==> src/rtl/hazard_ctrl.sv <==
// ============================================================================
// hazard_ctrl : pipeline stall/flush sequencer for the 5-stage core
// Rev 1.0
// ============================================================================
`default_nettype none

module hazard_ctrl #(
  parameter int CNT_W = 32
) (
  input  logic             clk,
  input  logic             reset,
  input  logic [4:0]       id_rs1,
  input  logic [4:0]       id_rs2,
  input  logic             id_use_rs1,
  input  logic             id_use_rs2,
  input  logic             id_mdu_op,
  input  logic             ex_mem_read,
  input  logic [4:0]       ex_rd,
  input  logic             ex_redirect,
  input  logic             mdu_done,
  input  logic             dmem_wait,
  output logic             pc_write,
  output logic             ifid_write,
  output logic             ifid_flush,
  output logic             idex_write,
  output logic             idex_flush,
  output logic             exmem_write,
  output logic             mdu_start,
  output logic             mdu_abort,
  output logic [CNT_W-1:0] stall_cnt,
  output logic [CNT_W-1:0] flush_cnt
);

  typedef enum logic [0:0] {
    RUN      = 1'b0,
    MDU_WAIT = 1'b1
  } state_t;

  state_t           state_q, state_d;
  logic [CNT_W-1:0] stall_cnt_q, stall_cnt_d;
  logic [CNT_W-1:0] flush_cnt_q, flush_cnt_d;
  logic             lu;
  logic             stall_inc;
  logic             flush_inc;

  assign lu = ex_mem_read && (ex_rd != 5'd0) &&
              ((id_use_rs1 && (id_rs1 == ex_rd)) ||
               (id_use_rs2 && (id_rs2 == ex_rd)));

  always_comb begin
    state_d     = state_q;
    pc_write    = 1'b1;
    ifid_write  = 1'b1;
    ifid_flush  = 1'b0;
    idex_write  = 1'b1;
    idex_flush  = 1'b0;
    exmem_write = 1'b1;
    mdu_start   = 1'b0;
    mdu_abort   = 1'b0;
    stall_inc   = 1'b0;
    flush_inc   = 1'b0;

    if (reset) begin
      // Reset silences every control, including any pending abort.
      state_d     = RUN;
      pc_write    = 1'b0;
      ifid_write  = 1'b0;
      idex_write  = 1'b0;
      exmem_write = 1'b0;
    end else if (dmem_wait) begin
      // Whole-pipe freeze; redirect and mdu_done are re-presented later.
      pc_write    = 1'b0;
      ifid_write  = 1'b0;
      idex_write  = 1'b0;
      exmem_write = 1'b0;
    end else if (ex_redirect) begin
      ifid_flush = 1'b1;
      idex_flush = 1'b1;
      mdu_abort  = (state_q == MDU_WAIT);
      flush_inc  = 1'b1;
      state_d    = RUN;
    end else begin
      case (state_q)
        RUN: begin
          if (lu || id_mdu_op) begin
            pc_write   = 1'b0;
            ifid_write = 1'b0;
            idex_flush = 1'b1;
            stall_inc  = 1'b1;
            if (!lu) begin
              mdu_start = 1'b1;
              state_d   = MDU_WAIT;
            end
          end
        end
        MDU_WAIT: begin
          if (mdu_done) begin
            state_d = RUN;
          end else begin
            pc_write   = 1'b0;
            ifid_write = 1'b0;
            idex_flush = 1'b1;
            stall_inc  = 1'b1;
          end
        end
        default: state_d = RUN;
      endcase
    end

    stall_cnt_d = stall_cnt_q;
    flush_cnt_d = flush_cnt_q;
    if (reset) begin
      stall_cnt_d = '0;
      flush_cnt_d = '0;
    end else begin
      if (stall_inc && !(&stall_cnt_q)) stall_cnt_d = stall_cnt_q + CNT_W'(1);
      if (flush_inc && !(&flush_cnt_q)) flush_cnt_d = flush_cnt_q + CNT_W'(1);
    end
  end

  always_ff @(posedge clk) begin
    state_q     <= state_d;
    stall_cnt_q <= stall_cnt_d;
    flush_cnt_q <= flush_cnt_d;
  end

  assign stall_cnt = stall_cnt_q;
  assign flush_cnt = flush_cnt_q;

endmodule

`default_nettype wire

==> config.mk <==
export PLATFORM = ihp-sg13g2
export DESIGN_NAME = hazard_ctrl
export DESIGN_NICKNAME = d
export VERILOG_FILES = /design/src/rtl/hazard_ctrl.sv
export SDC_FILE = /design/constraint.sdc
export NUM_CORES = 1
export LEC_CHECK = 0
export BUFFER_PORTS_ARGS = -buffer_cell sg13g2_buf_4
export CORE_AREA = 22 22 145 148
export DETAILED_ROUTE_END_ITERATION = 6
export DIE_AREA = 0 0 167 170
export GPL_TIMING_DRIVEN = 0
export PLACE_DENSITY = 0.81
export RECOVER_POWER = 100
export SYNTH_ARGS = -nofsm -noshare
export SYNTH_HDL_FRONTEND = slang
export SYNTH_SLANG_ARGS = --single-unit
==> constraint.sdc <==
create_clock -name clk -period 2.62 [get_ports clk]
set_input_delay 0.262 -clock clk [delete_from_list [all_inputs] [get_ports clk]]
set_output_delay 0.262 -clock clk [all_outputs]
set_load 0.05 [all_outputs]
Word-level counts from Yosys, hierarchy flattened
Index checks and enable logic that the tools add are counted.
{ "totals": {"mem_bits_rw": 0, "n_memories": 0, "output_inout_bits": 72, "in_bits": 24, "word_cells": 52, "register_bits": 65, "rom_bits": 0, "latchBits": 0} }
{ "op_classes": {"n_lt_le_gt_ge": 0, "bitwise": 1, "n_mux": 31, "shifts": 0, "div": 0, "n_addsub": 2, "eq_ne": 2, "multipliers": 0, "n_reduce_logical": 13} }
{ "op_table": {"columns": ["operator", "n"], "rows": [
  ["adder 32 x 1 -> 32 bit (second input constant)", 2],
  ["AND reduction 32 bit", 2],
  ["2-to-1 mux 1 bit", 28],
  ["== test 5 bit", 2],
  ["logical AND 1 bit", 6],
  ["case mux 1 bit (2 select lines)", 3],
  ["nonzero test 5 bit", 1],
  ["zero test 1 bit", 2],
  ["logical OR 1 bit", 2],
  ["inverter 1 bit", 1]
]} }

Longest topological paths before layout
Gate-level depths: netlist (run 1).
{ "logic_depth": {"ltp_word": 11, "ltp_mapped": 10, "depth_no_buf": 6} }

Worst setup path after synthesis (run 1)
Ideal clock, no wire load.
{ "synth_path": {"kind": "input port to output port", "from": "input ex_rd[4]", "to": "output pc_write", "required_time_ns": 2.358, "cell_stages": 6, "t_arrival_ns": 1.400, "n_path_buf": 1, "setup_slack_ns": 0.958, "cell_sequence": "or4_1 -> o21ai_1 -> o21ai_1 -> and2_1 -> a21oi_1 -> buf_1"} }
{ "synth_between": {"elab_chain_cells": 10, "word_cells_on_any_way": 14, "classes_between": "eq/ne (2); mux (5); reduce/logical (7)"} }
{ "synth_rtl": {"columns": ["item", "line", "source"], "rows": [
  ["start, declared", "18", "input logic [4:0] ex_rd,"],
  ["== test 5 bit (on tied branches)", "47, 48", null],
  ["logical AND 1 bit (on tied branches)", "47, 48", null],
  ["logical OR 1 bit", "47", "((id_use_rs1 && (id_rs1 == ex_rd)) ||"],
  ["logical AND 1 bit *", "46", "assign lu = ex_mem_read && (ex_rd != 5'd0) &&"],
  ["logical OR 1 bit *", "85", "if (lu || id_mdu_op) begin"],
  ["2-to-1 mux 1 bit *", null, null],
  ["case mux 1 bit (2 select lines) *", null, null],
  ["2-to-1 mux 1 bit * (3 in a row)", null, null],
  ["end, declared", "22", "output logic pc_write,"]
]} }
Every way passes the cells marked *; elsewhere a longest branch is shown, timed or not.

Worst setup path after layout (run 1)
{ "layout_path": {"from": "register state_q", "to": "register stall_cnt_q[22] (netlist: stall_cnt[22])"} }
{ "layout_between": {"elab_chain_cells": 6} }
{ "layout_rtl": {"columns": ["item", "line", "source"], "rows": [
  ["start, declared", "39", "state_t state_q, state_d;"],
  ["start signal, assigned", "122", "state_q <= state_d;"],
  ["inverter 1 bit", null, null],
  ["case mux 1 bit (2 select lines) *", "83", "case (state_q)"],
  ["2-to-1 mux 1 bit *", "76", "end else if (ex_redirect) begin"],
  ["2-to-1 mux 1 bit *", "70", "end else if (dmem_wait) begin"],
  ["2-to-1 mux 1 bit *", "63", "if (reset) begin"],
  ["logical AND 1 bit *", "116", "if (stall_inc && !(&stall_cnt_q)) stall_cnt_d = stall_cnt_q + CNT_W'(1);"],
  ["end signal, assigned", "123", "stall_cnt_q <= stall_cnt_d;"],
  ["end, declared", "40", "logic [CNT_W-1:0] stall_cnt_q, stall_cnt_d;"]
]} }
Marks and branches as above.
A chain may end at the register's enable or synchronous reset.

==> results.json, run 1 <==
{
  "status": "complete, but fails checks",
  "violations": "max-fanout violations",
  "clk_latency_ps": 330,
  "netlist.area_leader.share_pct": 44.3,
  "dpl.hpwl_microns": 12000,
  "place.gp.congestion": 0.534,
  "drv_fanout": 1,
  "fillerInstances": 863,
  "postCtsSetupBuffers": 0,
  "yosys-top-cells-area": "dfrbpq_1 44%, nand3_1 5.3%, nor2_1 5.2%",
  "finalWirelength_microns": 14900,
  "ir_worst_vdd_mv": 6.36,
  "place_ws_ps": 673,
  "initial_core_util_pct": 46.9,
  "synth_top_cell_by_area": "dfrbpq_1",
  "worstPathArrival_ps": 2250,
  "drv_cap": 0,
  "worstPathRequired_ps": 2820,
  "finalPower_uw": 2220,
  "dr.pass1.iters": 4,
  "ys.flop_type": "dfrbpq_1",
  "cp-end-kind": "flip-flop",
  "ctsHtreeMaxLevel": 4,
  "maxSlewViolCount": 0,
  "startpoint_type": "flip-flop",
  "critical-path-top-delay-family": "buffers and inverters",
  "tightest_slew_ps": 324,
  "cpMaxStageDelayCell": "dlygate4sd3_1",
  "num_antenna_cells": 0,
  "hold_ws_ps": 128,
  "post_cts_resized": 0,
  "tns_ps": 0,
  "root_buffer": "buf_4",
  "grt_use_metal3_pct": 10.4,
  "grt_busiest_layer": "Metal2",
  "rsz0062_at_grt": "false",
  "cts.sinks": 65,
  "clockBufferDepth": 2,
  "crit_chain": "nor4_1, nand2b_1, o21ai_1, buf_1, dlygate4sd3_1, buf_1, buf_1, buf_1, nand3_1, a21oi_1",
  "synthDistinctLibCells": 35,
  "fin_area_sq_um": 8990,
  "synth_warnings": 1,
  "cts_buffers": 17,
  "io_buffers": 94,
  "period_share_pct": 78.1,
  "ys_top_cells_by_count": "65 x dfrbpq_1, 51 x nor2_1, 42 x nand3_1",
  "grt_overflow": 0,
  "syn_area_sq_um": 7180,
  "placed_area_sq_um": 9130,
  "grt_max_degree": 17,
  "fmax_ghz": 0.488,
  "avgSynthCellArea_sq_um": 15.7,
  "vias": 3637,
  "io-pin-count": 96,
  "critPathKind": "flip-flop to flip-flop",
  "core-area_sq_um": 15300,
  "slowest_delay_ps": 430,
  "drive_gt1_share_pct": 8.60,
  "die_y_microns": 170,
  "clk_pin_slew_ps": 30,
  "rows": 33,
  "grt_pass1_vias": 3572,
  "synth_most_common_cell": "dfrbpq_1",
  "crit_fanout": 8,
  "synth_cells": 457,
  "fin_nets": 674,
  "areaGrowthSynthToFinish_pct": 25.2,
  "power.leakage_uw": 0.430,
  "wire_per_inst_microns": 22.5,
  "finalHoldViolations": 0,
  "grt_usage_pct": 7.23,
  "synth_seq_area_share_pct": 44.3,
  "skew_ps": 4.57,
  "grt_pass1_wl_microns": 23400,
  "drc": 0,
  "cts_hold_buf": 0,
  "postRouteAntennaNets": 0,
  "path_buf_inv": 5,
  "nWellTaps": 0,
  "period_needed_ps": 2050,
  "cts_tree": "built",
  "metal2_usage_pct": 19.7,
  "slew_headroom_pct": 87.1,
  "dieArea_sq_um": 28400,
  "hp-class": "primary input to flip-flop",
  "die_x_microns": 167,
  "grtUsagemetal4_pct": 0,
  "cpMostUsedCell": "buf_1",
  "worst_slack_ps": 573,
  "antenna_found_initial": 0,
  "ys_seq_elements": 65,
  "setup_viol": 0,
  "p_per_area_nw_per_um2": 247,
  "via_per_inst": 5.49,
  "drtIter0Drc": 180
}
power breakdown:
| group | switching [uW] | internal (uW) | total, uW |
|---|---|---|---|
| combinational | 60.2 | 38.0 | 98.3 |
| clock | 300 | 477 | 777 |
| sequential | 2.26 | 1350 | 1350 |
| total | 362 | 1860 | 2220 |
flip-flops by register name, summed over array words and instances, names as in the netlist:
signal and cells:
flush_cnt 32, stall_cnt 32, state_q 1
cells in the final DEF (no fill, tap or decap), types with 2 or more instances in the layout:
cell             n
and2_1          13
tiehi           65
nand2b_1         3
dfrbpq_1        65
buf_4           29
nand2_1         21
o21ai_1          7
buf_1          109
nand3_1         42
nor2_1          52
mux2_1           6
inv_1           45
a21o_1          26
nor2b_1          6
buf_2            4
dlygate4sd2_1    2
inv_2            2
and3_1          11
buf_8           16
xnor2_1         16
nor3_1          19
and4_1          11
xor2_1          22
nand4_1         16
or4_1            3
nor4_1          11
nor4_2           3
a21oi_1         31
and4_2           2
routing by layer:
| layer | wire length [microns] | share of wire (%) |
|---|---|---|
| Metal2 | 8650 | 58 |
| Metal4 | 286 | 1.9 |
| Metal3 | 5970 | 40 |
| Metal5 | 5 | 0.034 |
worst paths after layout:
check                             startpoint       endpoint  slack [ps]  cells past startpoint
worst max-delay path                 state_q  stall_cnt[22]         570                     10
worst min-delay path               id_mdu_op        state_q         130                      3
worst max register to register       state_q  stall_cnt[22]         570                     10
worst min register to register  stall_cnt[3]   stall_cnt[3]         310                      1
cell type report:
| type | instances | area (sq um) | area share [%] |
|---|---|---|---|
| Multi-Input combinational cell | 325 | 3410 | 37.9 |
| Inverter | 32 | 178 | 1.98 |
| Clock buffer | 17 | 392 | 4.36 |
| Tie cell | 65 | 472 | 5.25 |
| Buffer | 34 | 314 | 3.49 |
| Timing Repair Buffer | 110 | 965 | 10.7 |
| Clock inverter | 15 | 81.6 | 0.908 |
| Sequential cell | 65 | 3180 | 35.4 |
kinds of logic (layout without fill, tap and decap cells):
logic type      Yosys count  count (layout)  share of synthesized area (%)
compound gates           65              65                           9.58
simple gates            216             216                           28.9
buf+inv                  66             208                           7.93
xor+xnor                 38              38                           7.68
mux                       6               6                           1.52
other cells               1              65                          0.101
flops                    65              65                           44.3
stage by stage:
stage | std cells | util [%]
floorplan | 521 | -
global placement | 615 | 58.8
detailed placement | 631 | 59.5
CTS | 663 | 62.6
global route | 663 | 58.7
finish | 663 | 58.7
tightest hold or removal path, delay by kind of cell:
| kind | cells | cell delay (ps) |
|---|---|---|
| buffers and inverters | 1 | 60 |
| AOI/OAI and AO/OA | 1 | 50 |
| and+or+nand+nor | 1 | 40 |
No activity file was read; power rests on OpenSTA's default activity.
==> inputs of run 2 (changes only) <==
--- a/config.mk
+++ b/config.mk
@@ -5,12 +5,13 @@
 export SDC_FILE = /design/constraint.sdc
 export NUM_CORES = 1
 export LEC_CHECK = 0
+export ABC_AREA = 1
 export BUFFER_PORTS_ARGS = -buffer_cell sg13g2_buf_4
-export CORE_AREA = 22 22 145 148
+export CORE_AREA = 22 22 142 145
 export DETAILED_ROUTE_END_ITERATION = 6
-export DIE_AREA = 0 0 167 170
+export DIE_AREA = 0 0 164 167
 export GPL_TIMING_DRIVEN = 0
-export PLACE_DENSITY = 0.81
+export PLACE_DENSITY = 0.85
 export RECOVER_POWER = 100
 export SYNTH_ARGS = -nofsm -noshare
 export SYNTH_HDL_FRONTEND = slang
==> constraint.sdc (replaced) <==
create_clock -name clk -period 1.8 [get_ports clk]
set_input_delay 0.18 -clock clk [delete_from_list [all_inputs] [get_ports clk]]
set_output_delay 0.18 -clock clk [all_outputs]
set_load 0.05 [all_outputs]
==> run 2 against run 1 <==
Clock power grew 51%. Via count increased by 33%. Clock skew rose by 2.5 ps. The run ends with max-fanout violations, negative setup slack unresolved. Critical endpoint is now flush_cnt[8]. Synthesized cell count is 9.6% higher. Largest cell class unchanged. Global-route usage increased by 2.6 points. Power up 51%. Area after synthesis shrank 4.6%. Largest power group unchanged. Worst hold slack got worse by 97 ps. Critical path type unchanged. Cell count increased by 22%.
==> results.json, run 2 <==
{
  "slew_headroom_pct": 88.0,
  "grt_max_degree": 17,
  "vias": 4835,
  "core-area_sq_um": 14500,
  "maxSlewViolCount": 0,
  "fin_nets": 822,
  "ys_seq_elements": 65,
  "dpl.hpwl_microns": 12200,
  "p_int_uw": 2760,
  "finalHoldViolations": 0,
  "via_per_inst": 5.96,
  "synth_seq_area_share_pct": 46.5,
  "clockBufferDepth": 2,
  "cts_buffers": 17,
  "ys.flop_type": "dfrbpq_1",
  "worst_slack_ps": -406,
  "period_share_pct": 123,
  "metal2_length_microns": 11200,
  "ctsHtreeMaxLevel": 4,
  "place.gp.congestion": 0.559,
  "clk_latency_ps": 340,
  "tightest_slew_ps": 302,
  "switching_power_uw": 609,
  "skew_ps": 7.02,
  "seqPwrFrac_pct": 58.2,
  "io_buffers": 94,
  "path_buf_inv": 18,
  "period_needed_ps": 2210,
  "netlist.area_leader.share_pct": 46.5,
  "num_antenna_cells": 0,
  "pwr-share-clk_pct": 34.7,
  "dr.pass1.iters": 5,
  "ys_top_cells_by_count": "102 x nand2_1, 67 x inv_1, 65 x dfrbpq_1",
  "ir_worst_vdd_mv": 5.21,
  "grt_overflow": 0,
  "rsz0062_at_grt": "true",
  "drtIter0Drc": 549,
  "layout_commonest_cell": "buf_1",
  "initial_core_util_pct": 47.4,
  "drv_cap": 0,
  "tns_ps": -13160,
  "power.share.combinational_pct": 7.1,
  "synthDistinctLibCells": 32,
  "hp-class": "primary input to flip-flop",
  "cp-end-kind": "flip-flop",
  "cpMaxStageDelayCell": "dfrbpq_2",
  "critical-path-top-delay-family": "buffers and inverters",
  "syn_area_sq_um": 6850,
  "swShare_pct": 18.1,
  "metal3_length_microns": 8740,
  "die_y_microns": 167,
  "fmax_ghz": 0.453,
  "root_buffer": "buf_4",
  "synth_most_common_cell": "nand2_1",
  "drive_gt1_share_pct": 34.9,
  "critPathKind": "flip-flop to flip-flop",
  "grt_pass1_wl_microns": 30500,
  "cts.sinks": 65,
  "drc": 0,
  "cpMostUsedCell": "buf_1",
  "p_per_area_nw_per_um2": 307,
  "dr_wl_metal4_microns": 3000,
  "antenna_found_initial": 0,
  "areaGrowthSynthToFinish_pct": 60.3,
  "slowest_delay_ps": 210,
  "crit_fanout": 4,
  "cts_hold_buf": 0,
  "synth_top_cell_by_area": "dfrbpq_1",
  "finalWirelength_microns": 23000,
  "startpoint_type": "flip-flop",
  "hold_ws_ps": 30.2,
  "synth_cells": 501,
  "grt_pass1_vias": 4347,
  "rows": 32,
  "power.leakage_uw": 0.327,
  "nWellTaps": 0,
  "dieArea_sq_um": 27400,
  "drv_fanout": 1,
  "postRouteAntennaNets": 0,
  "io-pin-count": 96,
  "violations": "max-fanout violations, negative setup slack",
  "yosys-top-cells-area": "dfrbpq_1 47%, nand2_1 11%, a21oi_1 7.8%",
  "clk_pin_slew_ps": 40,
  "layout_common_cells": "112 x buf_1, 85 x buf_4, 78 x inv_1",
  "synth_warnings": 1,
  "crit_chain": "nand2_2, nor3_2, buf_1, buf_1, buf_1, buf_1, buf_1, buf_1, buf_1, buf_1, buf_1, buf_1, buf_1, buf_1, buf_1, buf_1, buf_1, buf_1, buf_8, nand2_2, inv_1, nand2_1, nand2b_1, a21oi_2",
  "finalPower_uw": 3370,
  "status": "complete, but fails checks",
  "cts_tree": "built",
  "worstPathRequired_ps": 2010,
  "wire_per_inst_microns": 28.4,
  "grt_usage_pct": 9.87,
  "setup_viol": 60,
  "avgSynthCellArea_sq_um": 13.7,
  "worstPathArrival_ps": 2420,
  "die_x_microns": 164
}
==> run 2: path summary, 6_finish.rpt <==
| kind | startpoint | to | slack (ps) | cells after the start |
|---|---|---|---|---|
| worst max-delay path | flush_cnt[1] | flush_cnt[8] | -410 | 24 |
| worst min-delay path | reset | flush_cnt[7] | 30 | 2 |
| worst max register to register | flush_cnt[1] | flush_cnt[8] | -410 | 24 |
| worst min register to register | stall_cnt[6] | stall_cnt[6] | 290 | 2 |
==> run 2: timing repair <==
| item | in CTS | in global routing |
|---|---|---|
| pin swaps | 48 | 38 |
| setup buffers | 146 | 24 |
| endpoints found under the setup margin | 63 | 63 |
| gates resized for setup | 77 | 72 |
| gates cloned | 0 | 0 |
==> run 2: kinds of logic (layout without fill, tap and decap cells) <==
group | after synthesis | in the layout | synth area share [%]
compound gates | 83 | 83 | 11.2
xor+xnor | 16 | 16 | 3.39
buf+inv | 87 | 333 | 8.45
flops | 65 | 65 | 46.5
other cells | 1 | 65 | 0.106
simple gates | 249 | 249 | 30.4
==> run 2: per-stage QoR <==
step                instances  utilization [%]  setup WS, ps  cell area (sq um)
floorplan                 565                -         -81.4               7500
global placement          659             61.3          -334               8870
detailed placement        675             62.1          -595               8980
CTS                       804             73.1          -203              10600
global route              811             75.9          -519              11000
finish                    811             75.9          -406              11000
==> run 2: area by class of cell <==
| cell class | count | area, sq um |
|---|---|---|
| Multi-Input combinational cell | 348 | 3540 |
| Fill cell | 539 | 3480 |
| Sequential cell | 65 | 3210 |
| Timing Repair Buffer | 215 | 2620 |
| Tie cell | 65 | 472 |
| Clock buffer | 17 | 392 |
| Inverter | 68 | 383 |
| Buffer | 18 | 281 |
| Clock inverter | 15 | 81.6 |
==> run 2: routing by layer <==
metal   track usage, %  part of all wire, %
Metal4           0.803                   13
Metal2            26.2                   49
Metal3            13.8                   38
Metal5          0.0915                 0.28
==> run 2: power groups by stage <==
| stage | Combinational (uW) | Sequential [uW] | Clock [uW] |
|---|---|---|---|
| after global routing | 251 | 1960 | 1230 |
| after global placement | 159 | 1980 | 0 |
| final | 239 | 1960 | 1170 |
| after floorplan | 95.9 | 1980 | 0 |
| after detailed placement | 171 | 1980 | 0 |
| after CTS | 199 | 1960 | 1150 |
